The PDK used here is ASAP7 with modified .lib files: the timing, capacitance and power values were changed, while the .lef, .gds and wire RC files are unchanged. All results below are for the modified .lib, and differ from what the original PDK gives.

## config.mk

```make
export PLATFORM = asap7
export DESIGN_NAME = netbus_tx_queue_flat
export DESIGN_NICKNAME = d
export VERILOG_FILES = /design/src/rtl/netbus_pkg.sv /design/src/rtl/netbus_tx_queue_if.sv /design/src/rtl/netbus_txq_ram.sv /design/src/rtl/netbus_tx_queue.sv /design/src/flat_wrapper.sv
export SDC_FILE = /design/constraint.sdc
export NUM_CORES = 1
export LEC_CHECK = 0
export ABC_CLOCK_PERIOD_IN_PS = 726
export BUFFER_PORTS_ARGS = -buffer_cell BUFx2_ASAP7_75t_R
export CAP_MARGIN = 20
export CORE_ASPECT_RATIO = 1.75
export CORE_MARGIN = 1
export CORE_UTILIZATION = 38
export CORNER = WC
export CTS_CLUSTER_SIZE = 12
export DETAILED_ROUTE_END_ITERATION = 10
export SLEW_MARGIN = 20
export SYNTH_ARGS = -nofsm -noshare
export SYNTH_HDL_FRONTEND = slang
export SYNTH_SLANG_ARGS = --single-unit
export WC_NLDM_LIB_FILES = /design/modified/asap7sc7p5t_AO_RVT_SS_nldm_211120.lib /design/modified/asap7sc7p5t_INVBUF_RVT_SS_nldm_220122.lib /design/modified/asap7sc7p5t_OA_RVT_SS_nldm_211120.lib /design/modified/asap7sc7p5t_SIMPLE_RVT_SS_nldm_211120.lib /design/modified/asap7sc7p5t_SEQ_RVT_SS_nldm_220123.lib
```

## constraint.sdc

```tcl
# times in ps, capacitances in fF
create_clock -name i_clk -period 726 [get_ports i_clk]
set_clock_uncertainty 15 [all_clocks]
set_input_delay 145.2 -clock i_clk [delete_from_list [all_inputs] [get_ports i_clk]]
set_output_delay 145.2 -clock i_clk [all_outputs]
set_load 1 [all_outputs]
```

## src/rtl/netbus_pkg.sv

```systemverilog
// Shared NetBus definitions: word width helper and default queue depth.
package netbus_pkg;

    localparam int NETBUS_DEFAULT_DEPTH = 16;

    function automatic int netbus_word_w(input int data_width);
        return data_width * 9 + 14;
    endfunction

endpackage

```

## src/rtl/netbus_tx_queue_if.sv

```systemverilog
// VALID/READY bus between the local frame source, the tx queue and the fan-out.
interface netbus_tx_queue_if #(
    parameter int W  = 50,
    parameter int LW = 5
);
    logic [W-1:0]  in_data;
    logic          in_valid;
    logic          in_ready;
    logic [W-1:0]  out_data;
    logic          out_valid;
    logic          out_ready;
    logic [LW-1:0] level;
    logic          stall_drop;

    modport master (
        output in_data, in_valid, out_ready,
        input  in_ready, out_data, out_valid, level, stall_drop
    );

    modport slave (
        input  in_data, in_valid, out_ready,
        output in_ready, out_data, out_valid, level, stall_drop
    );
endinterface

```

## src/rtl/netbus_txq_ram.sv

```systemverilog
// Queue storage: synchronous write, asynchronous read for first-word fall-through.
module netbus_txq_ram #(
    parameter int W     = 50,
    parameter int DEPTH = 16,
    parameter int AW    = 4
) (
    input  logic          i_clk,
    input  logic          i_we,
    input  logic [AW-1:0] i_waddr,
    input  logic [W-1:0]  i_wdata,
    input  logic [AW-1:0] i_raddr,
    output logic [W-1:0]  o_rdata
);
    logic [W-1:0] r_mem [DEPTH];

    always_ff @(posedge i_clk) begin
        if (i_we) begin
            r_mem[i_waddr] <= i_wdata;
        end
    end

    assign o_rdata = r_mem[i_raddr];
endmodule

```

## src/rtl/netbus_tx_queue.sv

```systemverilog
// Elastic tx queue in front of the NetBus fan-out.
// Define NETBUS_TXQ_TIMEOUT_EN to discard a head word stalled for TIMEOUT cycles.
module netbus_tx_queue
    import netbus_pkg::*;
#(
    parameter int DATA_WIDTH = 4,
    parameter int DEPTH      = NETBUS_DEFAULT_DEPTH,
    parameter int TIMEOUT    = 255
) (
    input  logic             i_clk,
    input  logic             i_rst,
    netbus_tx_queue_if.slave bus
);
    localparam int W  = netbus_word_w(DATA_WIDTH);
    localparam int AW = $clog2(DEPTH);
    localparam int LW = $clog2(DEPTH) + 1;
    localparam logic [LW-1:0] FULL_LEVEL = LW'(DEPTH);

    if (DEPTH < 2 || (DEPTH & (DEPTH - 1)) != 0) begin : g_bad_depth
        $error("netbus_tx_queue: DEPTH must be a power of two >= 2");
    end
    if (TIMEOUT < 1) begin : g_bad_timeout
        $error("netbus_tx_queue: TIMEOUT must be >= 1");
    end

    logic [AW-1:0] r_wr_ptr;
    logic [AW-1:0] r_rd_ptr;
    logic [LW-1:0] r_level;
    logic          w_in_ready;
    logic          w_out_valid;
    logic          w_wr;
    logic          w_rd;
    logic          w_drop;
    logic          w_pop;
    logic [W-1:0]  w_rdata;

    // Ready comes from registered level only, so a read never frees a slot in the same cycle.
    assign w_in_ready  = !i_rst && (r_level != FULL_LEVEL);
    assign w_out_valid = (r_level != '0);
    assign w_wr        = bus.in_valid && w_in_ready;
    assign w_rd        = w_out_valid && bus.out_ready;
    assign w_pop       = w_rd || w_drop;

    netbus_txq_ram #(
        .W     (W),
        .DEPTH (DEPTH),
        .AW    (AW)
    ) u_ram (
        .i_clk   (i_clk),
        .i_we    (w_wr),
        .i_waddr (r_wr_ptr),
        .i_wdata (bus.in_data),
        .i_raddr (r_rd_ptr),
        .o_rdata (w_rdata)
    );

    always_ff @(posedge i_clk) begin
        if (i_rst) begin
            r_wr_ptr <= '0;
            r_rd_ptr <= '0;
            r_level  <= '0;
        end else begin
            if (w_wr) begin
                r_wr_ptr <= r_wr_ptr + 1'b1;
            end
            if (w_pop) begin
                r_rd_ptr <= r_rd_ptr + 1'b1;
            end
            if (w_wr && !w_pop) begin
                r_level <= r_level + 1'b1;
            end else if (!w_wr && w_pop) begin
                r_level <= r_level - 1'b1;
            end
        end
    end

`ifdef NETBUS_TXQ_TIMEOUT_EN
    localparam int CW = $clog2(TIMEOUT + 1);
    logic [CW-1:0] r_stall_cnt;

    // Drop fires during the TIMEOUT-th consecutive stalled cycle of the current head.
    assign w_drop = w_out_valid && !bus.out_ready && (r_stall_cnt == CW'(TIMEOUT - 1));

    always_ff @(posedge i_clk) begin
        if (i_rst || !w_out_valid || w_rd || w_drop) begin
            r_stall_cnt <= '0;
        end else begin
            r_stall_cnt <= r_stall_cnt + 1'b1;
        end
    end
`else
    assign w_drop = 1'b0;
`endif

    assign bus.in_ready   = w_in_ready;
    assign bus.out_valid  = w_out_valid;
    assign bus.out_data   = w_rdata;
    assign bus.level      = r_level;
    assign bus.stall_drop = w_drop;
endmodule

```

## src/flat_wrapper.sv

```systemverilog
// flat-port wrapper written by rule: the top's interface ports become plain ports
module netbus_tx_queue_flat import netbus_pkg::*;
#(
    parameter int DATA_WIDTH = 4,
    parameter int DEPTH      = NETBUS_DEFAULT_DEPTH,
    parameter int TIMEOUT    = 255
)
  (i_clk, i_rst, bus_in_data, bus_in_valid, bus_out_ready, bus_in_ready, bus_out_data, bus_out_valid, bus_level, bus_stall_drop);
  netbus_tx_queue_if #(.W((netbus_word_w(4))), .LW((5))) bus_i ();
  input  logic i_clk;
  input  logic i_rst;
  input wire logic [$bits(bus_i.in_data)-1:0] bus_in_data;
  input wire logic [$bits(bus_i.in_valid)-1:0] bus_in_valid;
  input wire logic [$bits(bus_i.out_ready)-1:0] bus_out_ready;
  output wire logic [$bits(bus_i.in_ready)-1:0] bus_in_ready;
  output wire logic [$bits(bus_i.out_data)-1:0] bus_out_data;
  output wire logic [$bits(bus_i.out_valid)-1:0] bus_out_valid;
  output wire logic [$bits(bus_i.level)-1:0] bus_level;
  output wire logic [$bits(bus_i.stall_drop)-1:0] bus_stall_drop;
  assign bus_i.in_data = bus_in_data;
  assign bus_i.in_valid = bus_in_valid;
  assign bus_i.out_ready = bus_out_ready;
  assign bus_in_ready = bus_i.in_ready;
  assign bus_out_data = bus_i.out_data;
  assign bus_out_valid = bus_i.out_valid;
  assign bus_level = bus_i.level;
  assign bus_stall_drop = bus_i.stall_drop;
  netbus_tx_queue #(.DATA_WIDTH(DATA_WIDTH), .DEPTH(DEPTH), .TIMEOUT(TIMEOUT)) u_core (.i_clk(i_clk), .i_rst(i_rst), .bus(bus_i));
endmodule
```

## asap7_excerpts/config.mk

```make
# Excerpt of asap7/config.mk
# A value set with ?= is a default, which the design's own settings replace.
export DONT_USE_CELLS          = *x1p*_ASAP7* *xp*_ASAP7*
export DONT_USE_CELLS          += SDF* ICG*
export IO_PLACER_H             ?= M4
export IO_PLACER_V             ?= M5
export PLACE_DENSITY ?= 0.60
export MIN_ROUTING_LAYER       ?= M2
export MIN_CLK_ROUTING_LAYER   ?= M4
export MAX_ROUTING_LAYER       ?= M7
```

## asap7_excerpts/tech.lef

```lef
# Excerpt of asap7/lef/asap7_tech_1x_201209.lef
LAYER M1
  TYPE ROUTING ;
  DIRECTION VERTICAL ;
  PITCH 0.036 ;
  WIDTH 0.018 ;
END M1
LAYER M2
  TYPE ROUTING ;
  DIRECTION HORIZONTAL ;
  WIDTH 0.018 ;
  PITCH 0.045 0.036 ;
END M2
LAYER M3
  TYPE ROUTING ;
  DIRECTION VERTICAL ;
  PITCH 0.036 ;
  WIDTH 0.018 ;
END M3
LAYER M4
  TYPE ROUTING ;
  DIRECTION HORIZONTAL ;
  PITCH 0.048 ;
  WIDTH 0.024 ;
END M4
LAYER M5
  TYPE ROUTING ;
  DIRECTION VERTICAL ;
  PITCH 0.048 ;
  WIDTH 0.024 ;
END M5
LAYER M6
  TYPE ROUTING ;
  DIRECTION HORIZONTAL ;
  PITCH 0.064 ;
  WIDTH 0.032 ;
END M6
LAYER M7
  TYPE ROUTING ;
  DIRECTION VERTICAL ;
  PITCH 0.064 ;
  WIDTH 0.032 ;
  TYPE ROUTING ;
  DIRECTION VERTICAL ;
END M7
# Excerpt of asap7/lef/asap7sc7p5t_28_R_1x_220121a.lef
SITE asap7sc7p5t
  CLASS CORE ;
  SIZE 0.054 BY 0.270 ;
END asap7sc7p5t
```

## asap7_excerpts/setRC.tcl

```tcl
# Excerpt of asap7/setRC.tcl
# Resistance in kohm and capacitance in fF, per um of wire. Final timing uses extracted values instead.
set_layer_rc -layer M2 -resistance 4.62311E-02 -capacitance 1.84542E-01
set_layer_rc -layer M3 -resistance 3.63251E-02 -capacitance 1.53955E-01
set_layer_rc -layer M4 -resistance 2.03083E-02 -capacitance 1.89434E-01
set_layer_rc -layer M5 -resistance 1.93005E-02 -capacitance 1.71593E-01
set_layer_rc -layer M6 -resistance 1.18619E-02 -capacitance 1.76146E-01
set_layer_rc -layer M7 -resistance 1.25311E-02 -capacitance 1.47030E-01
set_wire_rc -signal -resistance 3.23151E-02 -capacitance 1.73323E-01
set_wire_rc -clock -resistance 5.13971E-02 -capacitance 1.44549E-01
```

## asap7_excerpts/modified/cells.lib

```liberty
/* modified .lib: these are not the original PDK's values */
/* An excerpt, not the whole library; the values are the modified ones that the flow read. It holds,
   for a selection of cell families, the type with the most total area after synthesis of the first
   run. It also covers part of the worst setup path after layout of the first run. Some of that
   path's arcs have their delay table, with only the index points near the path's slews and loads.
   Of an arc's conditions, only those that set its delay on the path are kept. The other tables are
   samples, cut to their first index points. Units and nominal conditions, the same in each file,
   are given once. Everything else is left out. */
/* /design/modified/asap7sc7p5t_AO_RVT_SS_nldm_211120.lib (modified) */
library (asap7sc7p5t_AO_RVT_SS_nldm_211120) {
  delay_model : table_lookup;
  capacitive_load_unit (1,ff);
  leakage_power_unit : "1pW";
  time_unit : "1ps";
  voltage_unit : "1V";
  nom_voltage : 0.63;
  lu_table_template (delay_template_7x7_x1) {
    variable_1 : input_net_transition;
    variable_2 : total_output_net_capacitance;
  }
  cell (AO21x1_ASAP7_75t_R) {
    area : 0.08748;
    leakage_power () {
      value : 2473.13;
    }
    pin (Y) {
      direction : output;
      function : "(A1 * A2) + (B)";
      timing () {
        related_pin : "A2";
        timing_sense : positive_unate;
        timing_type : combinational;
        cell_fall (delay_template_7x7_x1) {
          index_1 ("10, 20, 40");
          index_2 ("0.72, 1.44, 2.88");
          values ( \
            "51.8753, 59.8544, 73.5752", \
            "56.9004, 64.8608, 78.6172", \
            "66.9068, 74.7617, 88.554" \
          );
        }
      }
      timing () {
        related_pin : "B";
        timing_sense : positive_unate;
        timing_type : combinational;
        when : "(!A1 * A2)";
        cell_fall (delay_template_7x7_x1) {
          index_1 ("20, 40, 80");
          index_2 ("0.72, 1.44");
          values ( \
            "60.7272, 68.7888", \
            "68.9169, 76.9826", \
            "80.7363, 89.3868" \
          );
        }
      }
    }
    pin (A1) {
      direction : input;
      capacitance : 0.463055;
    }
    pin (A2) {
      direction : input;
      capacitance : 0.475427;
    }
    pin (B) {
      direction : input;
      capacitance : 0.476227;
    }
  }
}
/* /design/modified/asap7sc7p5t_INVBUF_RVT_SS_nldm_220122.lib (modified) */
library (asap7sc7p5t_INVBUF_RVT_SS_nldm_211120) {
  lu_table_template (delay_template_7x7_x1) {
    variable_1 : input_net_transition;
    variable_2 : total_output_net_capacitance;
  }
  cell (BUFx12f_ASAP7_75t_R) {
    area : 0.26244;
    pin (Y) {
      direction : output;
      function : "A";
      timing () {
        related_pin : "A";
        timing_sense : positive_unate;
        timing_type : combinational;
        cell_fall (delay_template_7x7_x1) {
          index_1 ("40, 80, 160, 320");
          index_2 ("5.76, 11.52, 23.04, 46.08");
          values ( \
            "46.3177, 50.911, 58.4453, 71.6871", \
            "59.1689, 64.0088, 71.9087, 85.3948", \
            "76.2193, 81.5605, 89.952, 103.962", \
            "98.0854, 104.091, 113.39, 128.151" \
          );
        }
      }
    }
    pin (A) {
      direction : input;
      capacitance : 2.41513;
    }
  }
  cell (BUFx2_ASAP7_75t_R) {
    area : 0.0729;
    leakage_power () {
      value : 2338.52;
    }
    pin (Y) {
      direction : output;
      function : "A";
    }
    pin (A) {
      direction : input;
      capacitance : 0.562215;
    }
  }
  cell (BUFx6f_ASAP7_75t_R) {
    area : 0.1458;
    pin (Y) {
      direction : output;
      function : "A";
      timing () {
        related_pin : "A";
        timing_sense : positive_unate;
        timing_type : combinational;
        cell_fall (delay_template_7x7_x1) {
          index_1 ("10, 20, 40, 80");
          index_2 ("2.88, 5.76");
          values ( \
            "32.6694, 36.9496", \
            "37.1626, 41.5283", \
            "46.0386, 50.4341", \
            "59.1087, 63.8347" \
          );
        }
      }
    }
    pin (A) {
      direction : input;
      capacitance : 1.24236;
    }
  }
  cell (INVx1_ASAP7_75t_R) {
    area : 0.04374;
    leakage_power () {
      value : 700.086;
    }
    pin (Y) {
      direction : output;
      function : "!A";
      timing () {
        related_pin : "A";
        timing_sense : negative_unate;
        timing_type : combinational;
        cell_rise (delay_template_7x7_x1) {
          index_1 ("5, 10, 20");
          index_2 ("0.72, 1.44");
          values ( \
            "11.1284, 16.3781", \
            "13.1102, 18.3961", \
            "17.0352, 22.4323" \
          );
        }
      }
    }
    pin (A) {
      direction : input;
      capacitance : 0.532465;
    }
  }
}
/* /design/modified/asap7sc7p5t_OA_RVT_SS_nldm_211120.lib (modified) */
library (asap7sc7p5t_OA_RVT_SS_nldm_211120) {
  lu_table_template (delay_template_7x7_x1) {
    variable_1 : input_net_transition;
    variable_2 : total_output_net_capacitance;
  }
  power_lut_template (power_template_7x7_x1) {
    variable_1 : input_transition_time;
    variable_2 : total_output_net_capacitance;
  }
  cell (OA211x2_ASAP7_75t_R) {
    area : 0.11664;
    pin (Y) {
      direction : output;
      function : "(A1 * B * C) + (A2 * B * C)";
      timing () {
        related_pin : "A2";
        timing_sense : positive_unate;
        timing_type : combinational;
        cell_fall (delay_template_7x7_x1) {
          index_1 ("5, 10, 20");
          index_2 ("1.44, 2.88");
          values ( \
            "74.459, 83.8244", \
            "76.5099, 85.867", \
            "80.2528, 89.5876" \
          );
        }
      }
    }
    pin (A1) {
      direction : input;
      capacitance : 0.411791;
    }
    pin (A2) {
      direction : input;
      capacitance : 0.438077;
    }
    pin (B) {
      direction : input;
      capacitance : 0.332097;
    }
    pin (C) {
      direction : input;
      capacitance : 0.341392;
    }
  }
  cell (OA21x2_ASAP7_75t_R) {
    area : 0.10206;
    leakage_power () {
      value : 2320.98;
    }
    pin (Y) {
      direction : output;
      function : "(A1 * B) + (A2 * B)";
      internal_power () {
        related_pin : "B";
        when : "(!A1 * A2)";
        rise_power (power_template_7x7_x1) {
          index_1 ("5, 10");
          index_2 ("1.44, 2.88, 5.76");
          values ( \
            "0.123889, 0.129331, 0.134402", \
            "0.122155, 0.127406, 0.132564" \
          );
        }
      }
    }
    pin (A1) {
      direction : input;
      capacitance : 0.466835;
    }
    pin (A2) {
      direction : input;
      capacitance : 0.494061;
    }
    pin (B) {
      direction : input;
      capacitance : 0.483763;
    }
  }
}
/* /design/modified/asap7sc7p5t_SIMPLE_RVT_SS_nldm_211120.lib (modified) */
library (asap7sc7p5t_SIMPLE_RVT_SS_nldm_211120) {
  lu_table_template (delay_template_7x7_x1) {
    variable_1 : input_net_transition;
    variable_2 : total_output_net_capacitance;
  }
  power_lut_template (power_template_7x7_x1) {
    variable_1 : input_transition_time;
    variable_2 : total_output_net_capacitance;
  }
  cell (AND3x1_ASAP7_75t_R) {
    area : 0.08748;
    leakage_power () {
      value : 2035.53;
    }
    pin (Y) {
      direction : output;
      function : "(A * B * C)";
      timing () {
        related_pin : "A";
        timing_sense : positive_unate;
        timing_type : combinational;
        cell_rise (delay_template_7x7_x1) {
          index_1 ("5, 10");
          index_2 ("0.72, 1.44");
          values ( \
            "31.7157, 37.4853", \
            "32.9129, 38.6485" \
          );
        }
      }
    }
    pin (A) {
      direction : input;
      capacitance : 0.433448;
    }
    pin (B) {
      direction : input;
      capacitance : 0.403795;
    }
    pin (C) {
      direction : input;
      capacitance : 0.403171;
    }
  }
  cell (FAx1_ASAP7_75t_R) {
    area : 0.20412;
    leakage_power () {
      value : 3879.99;
    }
    pin (CON) {
      direction : output;
      function : "(!A * !B) + (!A * !CI) + (!B * !CI)";
      timing () {
        related_pin : "A";
        timing_sense : negative_unate;
        timing_type : combinational;
        cell_rise (delay_template_7x7_x1) {
          index_1 ("5, 10, 20");
          index_2 ("0.72, 1.44, 2.88");
          values ( \
            "29.6046, 39.0754, 57.8579", \
            "31.3339, 40.8337, 59.6611", \
            "34.3885, 43.922, 62.7318" \
          );
        }
      }
    }
    pin (SN) {
      direction : output;
      function : "(A * B * !CI) + (A * !B * CI) + (!A * B * CI) + (!A * !B * !CI)";
    }
    pin (A) {
      direction : input;
      capacitance : 1.51328;
    }
    pin (B) {
      direction : input;
      capacitance : 1.65579;
    }
    pin (CI) {
      direction : input;
      capacitance : 1.25649;
    }
  }
  cell (NAND2x1_ASAP7_75t_R) {
    area : 0.08748;
    leakage_power () {
      value : 938.308;
    }
    pin (Y) {
      direction : output;
      function : "(!A) + (!B)";
      timing () {
        related_pin : "A";
        timing_sense : negative_unate;
        timing_type : combinational;
        cell_rise (delay_template_7x7_x1) {
          index_1 ("5, 10, 20");
          index_2 ("0.72, 1.44, 2.88");
          values ( \
            "27.0222, 35.5906, 52.3663", \
            "29.9904, 38.6323, 55.4776", \
            "36.3767, 44.9662, 61.8121" \
          );
        }
      }
      internal_power () {
        related_pin : "B";
        rise_power (power_template_7x7_x1) {
          index_1 ("5, 10");
          index_2 ("0.72, 1.44");
          values ( \
            "0.109932, 0.113371", \
            "0.105417, 0.109723" \
          );
        }
      }
    }
    pin (A) {
      direction : input;
      capacitance : 0.91565;
    }
    pin (B) {
      direction : input;
      capacitance : 0.9152;
    }
  }
  cell (NOR2x1_ASAP7_75t_R) {
    area : 0.08748;
    leakage_power () {
      value : 2326.35;
    }
    pin (Y) {
      direction : output;
      function : "(!A * !B)";
      timing () {
        related_pin : "A";
        timing_sense : negative_unate;
        timing_type : combinational;
        cell_rise (delay_template_7x7_x1) {
          index_1 ("5, 10, 20");
          index_2 ("0.72, 1.44, 2.88");
          values ( \
            "18.407, 24.5451, 36.6874", \
            "20.5614, 26.745, 38.9372", \
            "24.2909, 30.5208, 42.7871" \
          );
        }
      }
    }
    pin (A) {
      direction : input;
      capacitance : 1.09064;
    }
    pin (B) {
      direction : input;
      capacitance : 1.10856;
    }
  }
  cell (OR3x1_ASAP7_75t_R) {
    area : 0.08748;
    leakage_power () {
      value : 1430.07;
    }
    pin (Y) {
      direction : output;
      function : "(A) + (B) + (C)";
      timing () {
        related_pin : "A";
        timing_sense : positive_unate;
        timing_type : combinational;
        cell_rise (delay_template_7x7_x1) {
          index_1 ("5, 10, 20");
          index_2 ("0.72, 1.44, 2.88");
          values ( \
            "22.5234, 28.2294, 39.1633", \
            "24.5653, 30.2994, 41.2847", \
            "28.6374, 34.341, 45.2015" \
          );
        }
      }
    }
    pin (A) {
      direction : input;
      capacitance : 0.450327;
    }
    pin (B) {
      direction : input;
      capacitance : 0.41894;
    }
    pin (C) {
      direction : input;
      capacitance : 0.419368;
    }
  }
  cell (TIELOx1_ASAP7_75t_R) {
    area : 0.04374;
    leakage_power () {
      value : 3.27125;
    }
    pin (L) {
      direction : output;
      function : "0";
    }
  }
  cell (XNOR2x2_ASAP7_75t_R) {
    area : 0.16038;
    leakage_power () {
      value : 6002.33;
    }
    pin (Y) {
      direction : output;
      function : "(A * B) + (!A * !B)";
      timing () {
        related_pin : "A";
        timing_sense : positive_unate;
        timing_type : combinational;
        when : "B";
        cell_rise (delay_template_7x7_x1) {
          index_1 ("5, 10, 20");
          index_2 ("1.44, 2.88, 5.76");
          values ( \
            "48.6611, 57.6415, 73.1581", \
            "50.6806, 59.6642, 75.1823", \
            "54.6608, 63.6279, 79.1509" \
          );
        }
      }
    }
    pin (A) {
      direction : input;
      capacitance : 0.84806;
    }
    pin (B) {
      direction : input;
      capacitance : 0.807264;
    }
  }
}
/* /design/modified/asap7sc7p5t_SEQ_RVT_SS_nldm_220123.lib (modified) */
library (asap7sc7p5t_SEQ_RVT_SS_nldm_220123) {
  lu_table_template (delay_template_7x7) {
    variable_1 : input_net_transition;
    variable_2 : total_output_net_capacitance;
  }
  power_lut_template (passive_power_template_7x1) {
    variable_1 : input_transition_time;
  }
  cell (DFFHQNx1_ASAP7_75t_R) {
    area : 0.2916;
    leakage_power () {
      value : 5257.56;
    }
    pin (QN) {
      direction : output;
      function : "IQN";
    }
    pin (CLK) {
      direction : input;
      capacitance : 0.339445;
      internal_power () {
        when : "(!D * !QN)";
        fall_power (passive_power_template_7x1) {
          index_1 ("5, 10");
          values ( \
            "0.311398, 0.309947" \
          );
        }
      }
    }
    pin (D) {
      direction : input;
      capacitance : 0.398792;
    }
    ff (IQN,IQNN) {
      clocked_on : "CLK";
      next_state : "!D";
    }
  }
  cell (DFFHQNx3_ASAP7_75t_R) {
    area : 0.32076;
    pin (QN) {
      direction : output;
      function : "IQN";
      timing () {
        related_pin : "CLK";
        timing_sense : non_unate;
        timing_type : rising_edge;
        cell_fall (delay_template_7x7) {
          index_1 ("20, 40, 80");
          index_2 ("11.52, 23.04, 46.08");
          values ( \
            "139.835, 165.818, 208.023", \
            "146.491, 172.482, 214.688", \
            "156.752, 182.712, 224.949" \
          );
        }
      }
    }
    pin (CLK) {
      direction : input;
      capacitance : 0.34008;
    }
    pin (D) {
      direction : input;
      capacitance : 0.39903;
    }
    ff (IQN,IQNN) {
      clocked_on : "CLK";
      next_state : "!D";
    }
  }
}
```

Results with the modified .lib:
; Cells and area after synthesis of the first run, for the excerpt's cell types
[synth_cell_usage]
columns = cell_type, n, total_area_um2
row1 = DFFHQNx1, 817, 238.237
row2 = NAND2x1, 1006, 88.005
row3 = OA21x2, 502, 51.234
row4 = OA211x2, 353, 41.174
row5 = AO21x1, 301, 26.331
row6 = BUFx2, 277, 20.193
row7 = INVx1, 369, 16.140
row8 = NOR2x1, 154, 13.472
row9 = OR3x1, 111, 9.710
row10 = AND3x1, 60, 5.249
row11 = BUFx6f, 22, 3.208
row12 = BUFx12f, 5, 1.312
row13 = XNOR2x2, 3, 0.481
row14 = FAx1, 2, 0.408
row15 = TIELOx1, 1, 0.044
row16 = types not in the excerpt (18), 430, 46.248
row17 = total, 4413, 561.447

; Worst setup path after layout of the first run, arc by arc
; Extracted parasitics: loads include the wires, and delays are computed at the effective capacitance, not at the whole load.
[layout_launch]
kind = register to output
launch_clock_arrival_ps = 170.1
[layout_path_arcs]
columns = cell_type, arc, edges, input_wire_delay_ps, in_slew_ps, fanout, output_load_fF, cell_delay_ps
row1 = DFFHQNx3, CLK->QN, rise->fall, 0.0, 20.9, 7, 12.91, 143.0
row2 = BUFx12f, A->Y, fall->fall, 0.6, 86.4, 8, 22.36, 68.1
row3 = BUFx12f, A->Y, fall->fall, 13.0, 59.2, 16, 13.61, 56.6
row4 = BUFx6f, A->Y, fall->fall, 5.7, 34.3, 2, 1.19, 40.9
row5 = OA211x2, A2->Y, fall->fall, 0.1, 12.9, 1, 0.60, 72.1
row6 = AO21x1, B->Y, fall->fall, 0.1, 30.9, 1, 0.92, 67.4
row7 = AO21x1, A2->Y, fall->fall, 0.1, 30.5, 1, 0.54, 60.1
row8 = AO21x1, A2->Y, fall->fall, 0.0, 27.5, 1, 2.26, 76.2
row9 = BUFx3, A->Y, fall->fall, 0.7, 58.9, 1, 1.33, 53.9
[layout_capture]
arrival_ps = 828.6
required_time_ps = 565.8
setup_slack_ps = -262.8

Results with the modified .lib:
==> summary.md, run 1 <==
| Metric | Value |
|---|---|
| Mapped Cells | approximately 4400 |
| Number of clock buffers inserted by TritonCTS | slightly below 80 |
| Placed insts | approximately 4800 |
| Max-slew violation total from the final report | 0 |
| Worst-case setup margin in the final layout | -262.8 ps |
| Data arrival at the endpoint of the critical path | 829 ps |
| Amount of wire on M4 after detailed routing | ~830 µm |
| H-tree levels | 3 |
| Multi-input gate area | ~270 µm² |
| Leak | about 11000 nW |
| Cell type with the largest total area after synthesis | DFFHQNx1_ASAP7_75t_R |
| Final HPWL DP | 8158 µm |
| Max-cap check violation count | 0 |
| Switching pwr | about 0.98 mW |
| Remaining antenna violation count | 0 |
| Unrepaired setup endpoints after global routing | yes |
| Clock tree root driver cell | BUFx16f_ASAP7_75t_R |
| Syn Std Cell Area | between 500 and 600 µm² |
| Floorplan core area | around 0.0015 mm² |
| Mean number of vias per cell | about 7.5 |
| Transition at the pin with the smallest max-transition slack | between 200 and 250 ps |
| Routed wl M3 | roughly 6700 µm |
| Total length of routed wires | approximately 13000 µm |
| Die Y | approximately 53 µm |
| Port buffer count | between 100 and 150 |
| Nets | 4507 |
| Max-Slew Margin vs Limit | 0.2479 |
| Std cell rows | between 150 and 200 |
| Post-route M2 wirelength | between 5000 and 6000 µm |
| Final period demand of the worst path | a little under 1000 ps |
| Pre-CTS worst setup slack | -88.73 ps |
| Critical path endpoint category | output port |
| Starting DRC count in detailed routing | 707 |
| Per-cell routed wire length | roughly 2.6 µm |
| Number of setup violations in the final report | 50 |
| Total Routing Usage GR | 0.09319 |
| Worst-path fanout max | 16 |
| Internal Power | approximately 2 mW |
| Chip Width | 31.06 µm |
| Final cell count without fillers | 4938 |
| Number of iterations in the first detailed-routing pass | 4 |
| Net switching fraction of the power | 0.3329 |
| Syn_area_per_cell | about 0.13 µm² |
| Fraction of the cycle the final worst path needs | 1.362 |
| Cell types occupying the most area after synthesis | DFFHQNx1_ASAP7_75t_R, NAND2x1_ASAP7_75t_R, OA21x2_ASAP7_75t_R |
| Highest Clock Rate | roughly 1000 MHz |
| Worst vdd ir | a little under 2000 µV |
| Total count of hold-check failures in the final report | 0 |
| Top cell type's share of synthesized area | 0.4243 |
| Global-route wire length before repair | between 15000 and 20000 µm |
| Post-CTS clock slew at the launch and capture registers of the worst setup and hold paths | between 20 and 25 ps |
| Part of the power in registers | 0.338 |
| Residual overflow from global routing | 0 |
| Clock latency on the worst-skew pair | 172 ps |
| Yosys warning count | 1 |
| Clk pwr share | 0.296 |
| Dominant cell by count in the synthesized netlist | NAND2x1_ASAP7_75t_R |
| FFs w/ async S/R, synth | 0 |
| Worst Setup Start Kind | register |
| CTS max path bufs | 3 |
| Violated checks | negative setup slack |
| Most used flip-flop cell after synthesis | DFFHQNx1_ASAP7_75t_R |
| Filler Cell Count | approximately 7200 |
| Sequential cell area | around 240 µm² |
| Routability cong. | 0.5457 |
| Required time worst endpoint | ~570 ps |
| Synthesis-to-finish area growth | 10.69% |
| ANT cells | 0 |
| Number of DRC violations after detailed routing | 0 |
| Count of unique library cells instantiated by Yosys | 33 |
| Fraction of final layout cells with drive strength greater than 1 | 0.3096 |
| Cell area power density | ~4700 mW/mm² |
| Vias | between 30000 and 40000 |
| Via count of the first global-routing pass | 33590 |
| Combinational Power Share | 0.366 |
| Synthesis-stage register bit count | 817 |
| Total number of clock tree sinks | approximately 820 |
| Pin count of the biggest net entering global routing | 56 |
| Crit path kind | register to output port |
| Fraction of the yosys area taken by sequential cells | 0.4243 |
| Type of the worst min-delay path | input port to register |
| Top cells by instance count after synthesis | NAND2x1_ASAP7_75t_R, DFFHQNx1_ASAP7_75t_R, OA21x2_ASAP7_75t_R |
| Internal reg-to-reg setup slack | approximately 63 ps |
| Outcome | finished, violations left |
| Initial standard-cell utilization of the core | 0.3814 |
| Post-synth net total | 4469 |
| Count of pins on the block boundary | between 100 and 150 |
| CTS tree | built |
| Die Outline Area | between 0.0015 and 0.002 mm² |
## registers in the layout, indices dropped and copies added (netlist names), named ones only
register / flops
u_core.u_ram.r_mem: 800
u_core.bus.level: 5
u_core.r_rd_ptr: 4
u_core.r_wr_ptr: 4
## path summary, 6_finish.rpt
path,startpoint,end,cells after the start
max reg2reg,u_core.bus.level[2],u_core.u_ram.r_mem[11][44],6
min,i_rst,u_core.r_rd_ptr[1],3
max,register,bus_out_data[20],8
min reg2reg,u_core.u_ram.r_mem[10][23],u_core.u_ram.r_mem[10][23],1
## stage by stage
stage	area (µm²)	util	hold slack (ps)	TNS [ps]	total power, mW
finish	621.4	0.4222	64.65	-11777	2.943
global route	621.4	0.4222	54.70	-13380	3.068
CTS	618.8	0.4204	45.67	-12625	2.952
detailed placement	579.6	0.3938	65.37	-3503	2.049
global placement	579.6	0.3938	64.47	-3458	2.046
floorplan	561.4	-	62.73	0	1.826
## routing by layer
metal,GRT usage,up-vias,share of wire
M1,-,14530,-
M2,0.2097,21190,0.39
M3,0.2051,1358,0.52
M4,0.01722,183,0.064
M5,0.01739,0,0.020
M6,0,0,0
M7,0,-,0
## area by class of cell
| cell class | instances | share of cell area |
|---|---|---|
| sequential | 817 | 0.3835 |
| tap | 471 | 0.02210 |
| timing repair buffer | 357 | 0.07085 |
| clock buffer | 79 | 0.05391 |
| inverter | 371 | 0.02644 |
| multi-input combinational | 2825 | 0.4409 |
| tie | 1 | 0.00007038 |
| clock inverter | 17 | 0.002135 |
## repair_timing
action,4_1_cts,5_1_grt
gates cloned,1,4
pin swaps,1,3
gates resized for setup,91,44
setup buffers,4,4
hold buffers,0,0
setup endpoints to repair,50,50
## logic make-up (layout without fill, tap and decap cells)
group,Yosys count,count (layout),synth area share
xor gates and xnor gates,4,4,0.001143
AOI/OAI and AO/OA,1413,1413,0.2651
and+or+nand+nor,1406,1406,0.2201
DFF,817,817,0.4243
buffers and inverters,770,824,0.08855
adders and majority gates,2,2,0.0007271
other,1,1,0.00007791
## cell usage in the layout, fill, tap and decap left out, drive strengths merged, types with 2 or more instances in the layout
cell | synthesis | layout
CKINVDC | 0 | 2
FA | 2 | 2
NAND2 | 1006 | 1006
XNOR2 | 3 | 3
BUF | 399 | 436
AND3 | 60 | 60
OR2 | 52 | 52
NAND3 | 2 | 2
OA21 | 502 | 502
AND5 | 2 | 2
OA211 | 353 | 353
OR3 | 111 | 111
DFFHQN | 817 | 817
NOR2 | 154 | 154
AO21 | 302 | 302
OR5 | 2 | 2
AND4 | 5 | 5
OR4 | 4 | 4
INV | 371 | 386
OAI21 | 253 | 253
NOR3 | 2 | 2
AND2 | 6 | 6
## worst max-delay path, stage by stage, from the launching register on
cell and delay, ps:
DFFHQNx3_ASAP7_75t_R 143, BUFx12f_ASAP7_75t_R 68, BUFx12f_ASAP7_75t_R 57, BUFx6f_ASAP7_75t_R 41, OA211x2_ASAP7_75t_R 72, AO21x1_ASAP7_75t_R 67, AO21x1_ASAP7_75t_R 60, AO21x1_ASAP7_75t_R 76
BUFx3_ASAP7_75t_R 54
## power groups by stage
stage	clock, mW	combinational [mW]	sequential, mW
final	0.872	1.08	0.996
after detailed placement	0	1.03	1.01
after CTS	0.887	1.07	0.995
after global routing	0.922	1.14	1.00
after floorplan	0	0.821	1.00
after global placement	0	1.03	1.01
Note: power is estimated with default switching activity, not from simulation.
==> run 2, diff against run 1 <==
--- a/config.mk
+++ b/config.mk
@@ -14,6 +14,7 @@
 export CORNER = WC
 export CTS_CLUSTER_SIZE = 12
 export DETAILED_ROUTE_END_ITERATION = 10
+export RECOVER_POWER = 100
 export SLEW_MARGIN = 20
 export SYNTH_ARGS = -nofsm -noshare
 export SYNTH_HDL_FRONTEND = slang
Results with the modified .lib:
==> run 2 against run 1 <==
Compared with the run above:
- the run ends with max-slew violations, negative setup slack unresolved
- sequential power barely moved
- die area unchanged
- routed wire length hardly changed
- final cell count is the same
- clock power about the same
- largest power group unchanged
- combinational power about the same
- critical path type unchanged
- critical path depth is the same
- hold slack gained 0.65 ps
- global-route usage is the same
- flip-flop and latch count unchanged
==> summary.md, run 2 (synthesized netlist as in run 1, its figures left out) <==
| Metric | Value |
|---|---|
| Final HPWL DP | around 8200 µm |
| Via count of the first global-routing pass | around 34000 |
| ANT cells | 0 |
| Total length of routed wires | roughly 13000 µm |
| Port buffer count | 110 |
| Transition at the pin with the smallest max-transition slack | ~380 ps |
| Most frequent standard cell in the layout excluding fill and tap cells | NAND2x1_ASAP7_75t_R |
| CTS tree | built |
| Cell area power density | ~4800 mW/mm² |
| Floorplan core area | 0.001472 mm² |
| Routability cong. | 0.5457 |
| Max-cap check violation count | 0 |
| Clock tree root driver cell | BUFx16f_ASAP7_75t_R |
| Violated checks | max-slew violations, negative setup slack |
| Worst-case setup margin in the final layout | -263.3 ps |
| Placed insts | between 4000 and 5000 |
| Total count of hold-check failures in the final report | 0 |
| Combinational Power Share | 0.366 |
| Mean number of vias per cell | 7.547 |
| Initial standard-cell utilization of the core | 0.3814 |
| Vias | between 30000 and 40000 |
| Leak | 10260 nW |
| Chip Width | a little over 30 µm |
| Part of the power in registers | 0.338 |
| Clock latency on the worst-skew pair | ~170 ps |
| Count of pins on the block boundary | 112 |
| Final cell count without fillers | slightly below 5000 |
| Total Routing Usage GR | 0.09319 |
| Pin count of the biggest net entering global routing | 56 |
| Unrepaired setup endpoints after global routing | yes |
| Max-slew violation total from the final report | roughly 130 |
| Number of iterations in the first detailed-routing pass | 4 |
| M4 usage in global routing | 0.01722 |
| Starting DRC count in detailed routing | ~670 |
| Post-detailed-placement cell area | about 580 µm² |
| H-tree levels | 3 |
| Final period demand of the worst path | ~990 ps |
| Number of DRC violations after detailed routing | 0 |
| Net switching fraction of the power | 0.3332 |
| Max-Slew Margin vs Limit | -0.1920 |
| Sequential cell area | 238.4 µm² |
| Per-cell routed wire length | 2.610 µm |
| Worst vdd ir | 1927 µV |
| Residual overflow from global routing | 0 |
| Sum of negative setup slack | -13335 ps |
| Filler Cell Count | 7277 |
| Highest Clock Rate | 1011 MHz |
| Amount of wire on M4 after detailed routing | 824 µm |
| Number of clock buffers inserted by TritonCTS | 78 |
| M2 track utilization from global routing | 0.2097 |
| Most used cells in the layout excluding fill and tap cells | NAND2x1_ASAP7_75t_R, DFFHQNx1_ASAP7_75t_R, OA21x2_ASAP7_75t_R |
| Post-route M2 wirelength | about 5100 µm |
| Clk pwr share | 0.296 |
| Die Y | about 53 µm |
| Remaining antenna violation count | 0 |
| Type of the worst min-delay path | register to register |
| Crit path kind | register to output port |
| Total number of clock tree sinks | about 820 |
| Busiest grt layer | M2 |
| Std cell rows | approximately 190 |
| Outcome | finished, violations left |
| Multi-input gate area | ~270 µm² |
| Data arrival at the endpoint of the critical path | 829 ps |
| Nets | between 4000 and 5000 |
| CTS max path bufs | 3 |
| Die Outline Area | ~0.0016 mm² |
| Switching pwr | a little under 1 mW |
| Worst-path fanout max | 16 |
| Largest register by flop count | u_core.u_ram.r_mem |
| Cell area after layout | between 600 and 700 µm² |
| Routed wl M3 | just under 7000 µm |
| Required time worst endpoint | around 570 ps |
| Global-route wire length before repair | between 15000 and 20000 µm |
| Fraction of the cycle the final worst path needs | 1.363 |
| Number of setup violations in the final report | 160 |
| Critical path endpoint category | output port |
| Overall power of the completed layout | between 2 and 3 mW |
| Synthesis-to-finish area growth | 9.782% |
| Max FFs per register | 800 |
| Internal Power | 1.952 mW |
| Worst Setup Start Kind | register |
| Post-CTS clock slew at the launch and capture registers of the worst setup and hold paths | around 21 ps |
| M3 Usage GRT | 0.2051 |
| Fraction of final layout cells with drive strength greater than 1 | 0.3087 |
| Hold_buf cts | 0 |
==> run 2: changes by cell type in the layout (fill, tap and decap cells not counted), moves of 2 or more <==
| cell | previous run | this run |
|---|---|---|
| BUFx10_ASAP7_75t_R | 7 | 4 |
| BUFx2_ASAP7_75t_R | 158 | 183 |
| BUFx24_ASAP7_75t_R | 81 | 74 |
| BUFx3_ASAP7_75t_R | 53 | 66 |
| BUFx4_ASAP7_75t_R | 0 | 5 |
| BUFx4f_ASAP7_75t_R | 9 | 12 |
| BUFx5_ASAP7_75t_R | 7 | 4 |
| BUFx6f_ASAP7_75t_R | 83 | 50 |
| INVx1_ASAP7_75t_R | 380 | 382 |
| INVx2_ASAP7_75t_R | 2 | 0 |
==> run 2: stage by stage <==
stage | setup slack (ps) | hold slack [ps] | utilization
finish | -263.3 | 65.30 | 0.4187
CTS | -272.6 | 45.67 | 0.4204
global route | -286.8 | 54.69 | 0.4187
detailed placement | -88.73 | 65.37 | 0.3938
floorplan | 27.07 | 62.73 | -
global placement | -89.39 | 64.47 | 0.3938
==> run 2: per-layer routing <==
metal	up-vias	share of wire
M1	14530	-
M2	21200	0.39
M3	1347	0.52
M4	190	0.064
M5	0	0.020
M6	0	0
M7	-	0
==> run 2: critical path, stage by stage (launching register included) <==
cell,delay [ps]
DFFHQNx3_ASAP7_75t_R,143
BUFx12f_ASAP7_75t_R,68
BUFx12f_ASAP7_75t_R,56
BUFx6f_ASAP7_75t_R,41
OA211x2_ASAP7_75t_R,72
AO21x1_ASAP7_75t_R,67
AO21x1_ASAP7_75t_R,60
AO21x1_ASAP7_75t_R,77
BUFx3_ASAP7_75t_R,55
==> run 2: path summary, 6_finish.rpt <==
| path | from | end | slack [ps] | cells past startpoint |
|---|---|---|---|---|
| setup / recovery | register | bus_out_data[20] | -263 | 8 |
| hold reg to reg | u_core.u_ram.r_mem[10][12] | u_core.u_ram.r_mem[10][12] | 65 | 1 |
| hold / removal | u_core.u_ram.r_mem[10][12] | u_core.u_ram.r_mem[10][12] | 65 | 1 |
| setup reg to reg | u_core.bus.level[1] | u_core.u_ram.r_mem[12][31] | -33 | 8 |
==> run 2: timing repair <==
| action | 4_1_cts | 5_1_grt |
|---|---|---|
| cloned | 1 | 4 |
| setup buffers | 4 | 4 |
| pin swaps | 1 | 3 |
| gates resized for setup | 91 | 44 |
| setup endpoints to repair | 50 | 50 |
==> run 2: layout make-up <==
type	instances	area share
tie	1	0.00007096
multi-input combinational	2825	0.4445
clock buffer	79	0.05436
tap	471	0.02228
inverter	371	0.02661
timing repair buffer	357	0.06330
clock inverter	17	0.002153
sequential	817	0.3867
==> run 2: power by group through the flow <==
stage / Clock, mW / Combinational [mW] / Sequential, mW
2_1_floorplan: 0 / 0.821 / 1.00
3_3_place_gp: 0 / 1.03 / 1.01
3_5_place_dp: 0 / 1.03 / 1.01
4_1_cts: 0.887 / 1.07 / 0.995
5_1_grt: 0.922 / 1.14 / 1.00
6_report: 0.872 / 1.08 / 0.995
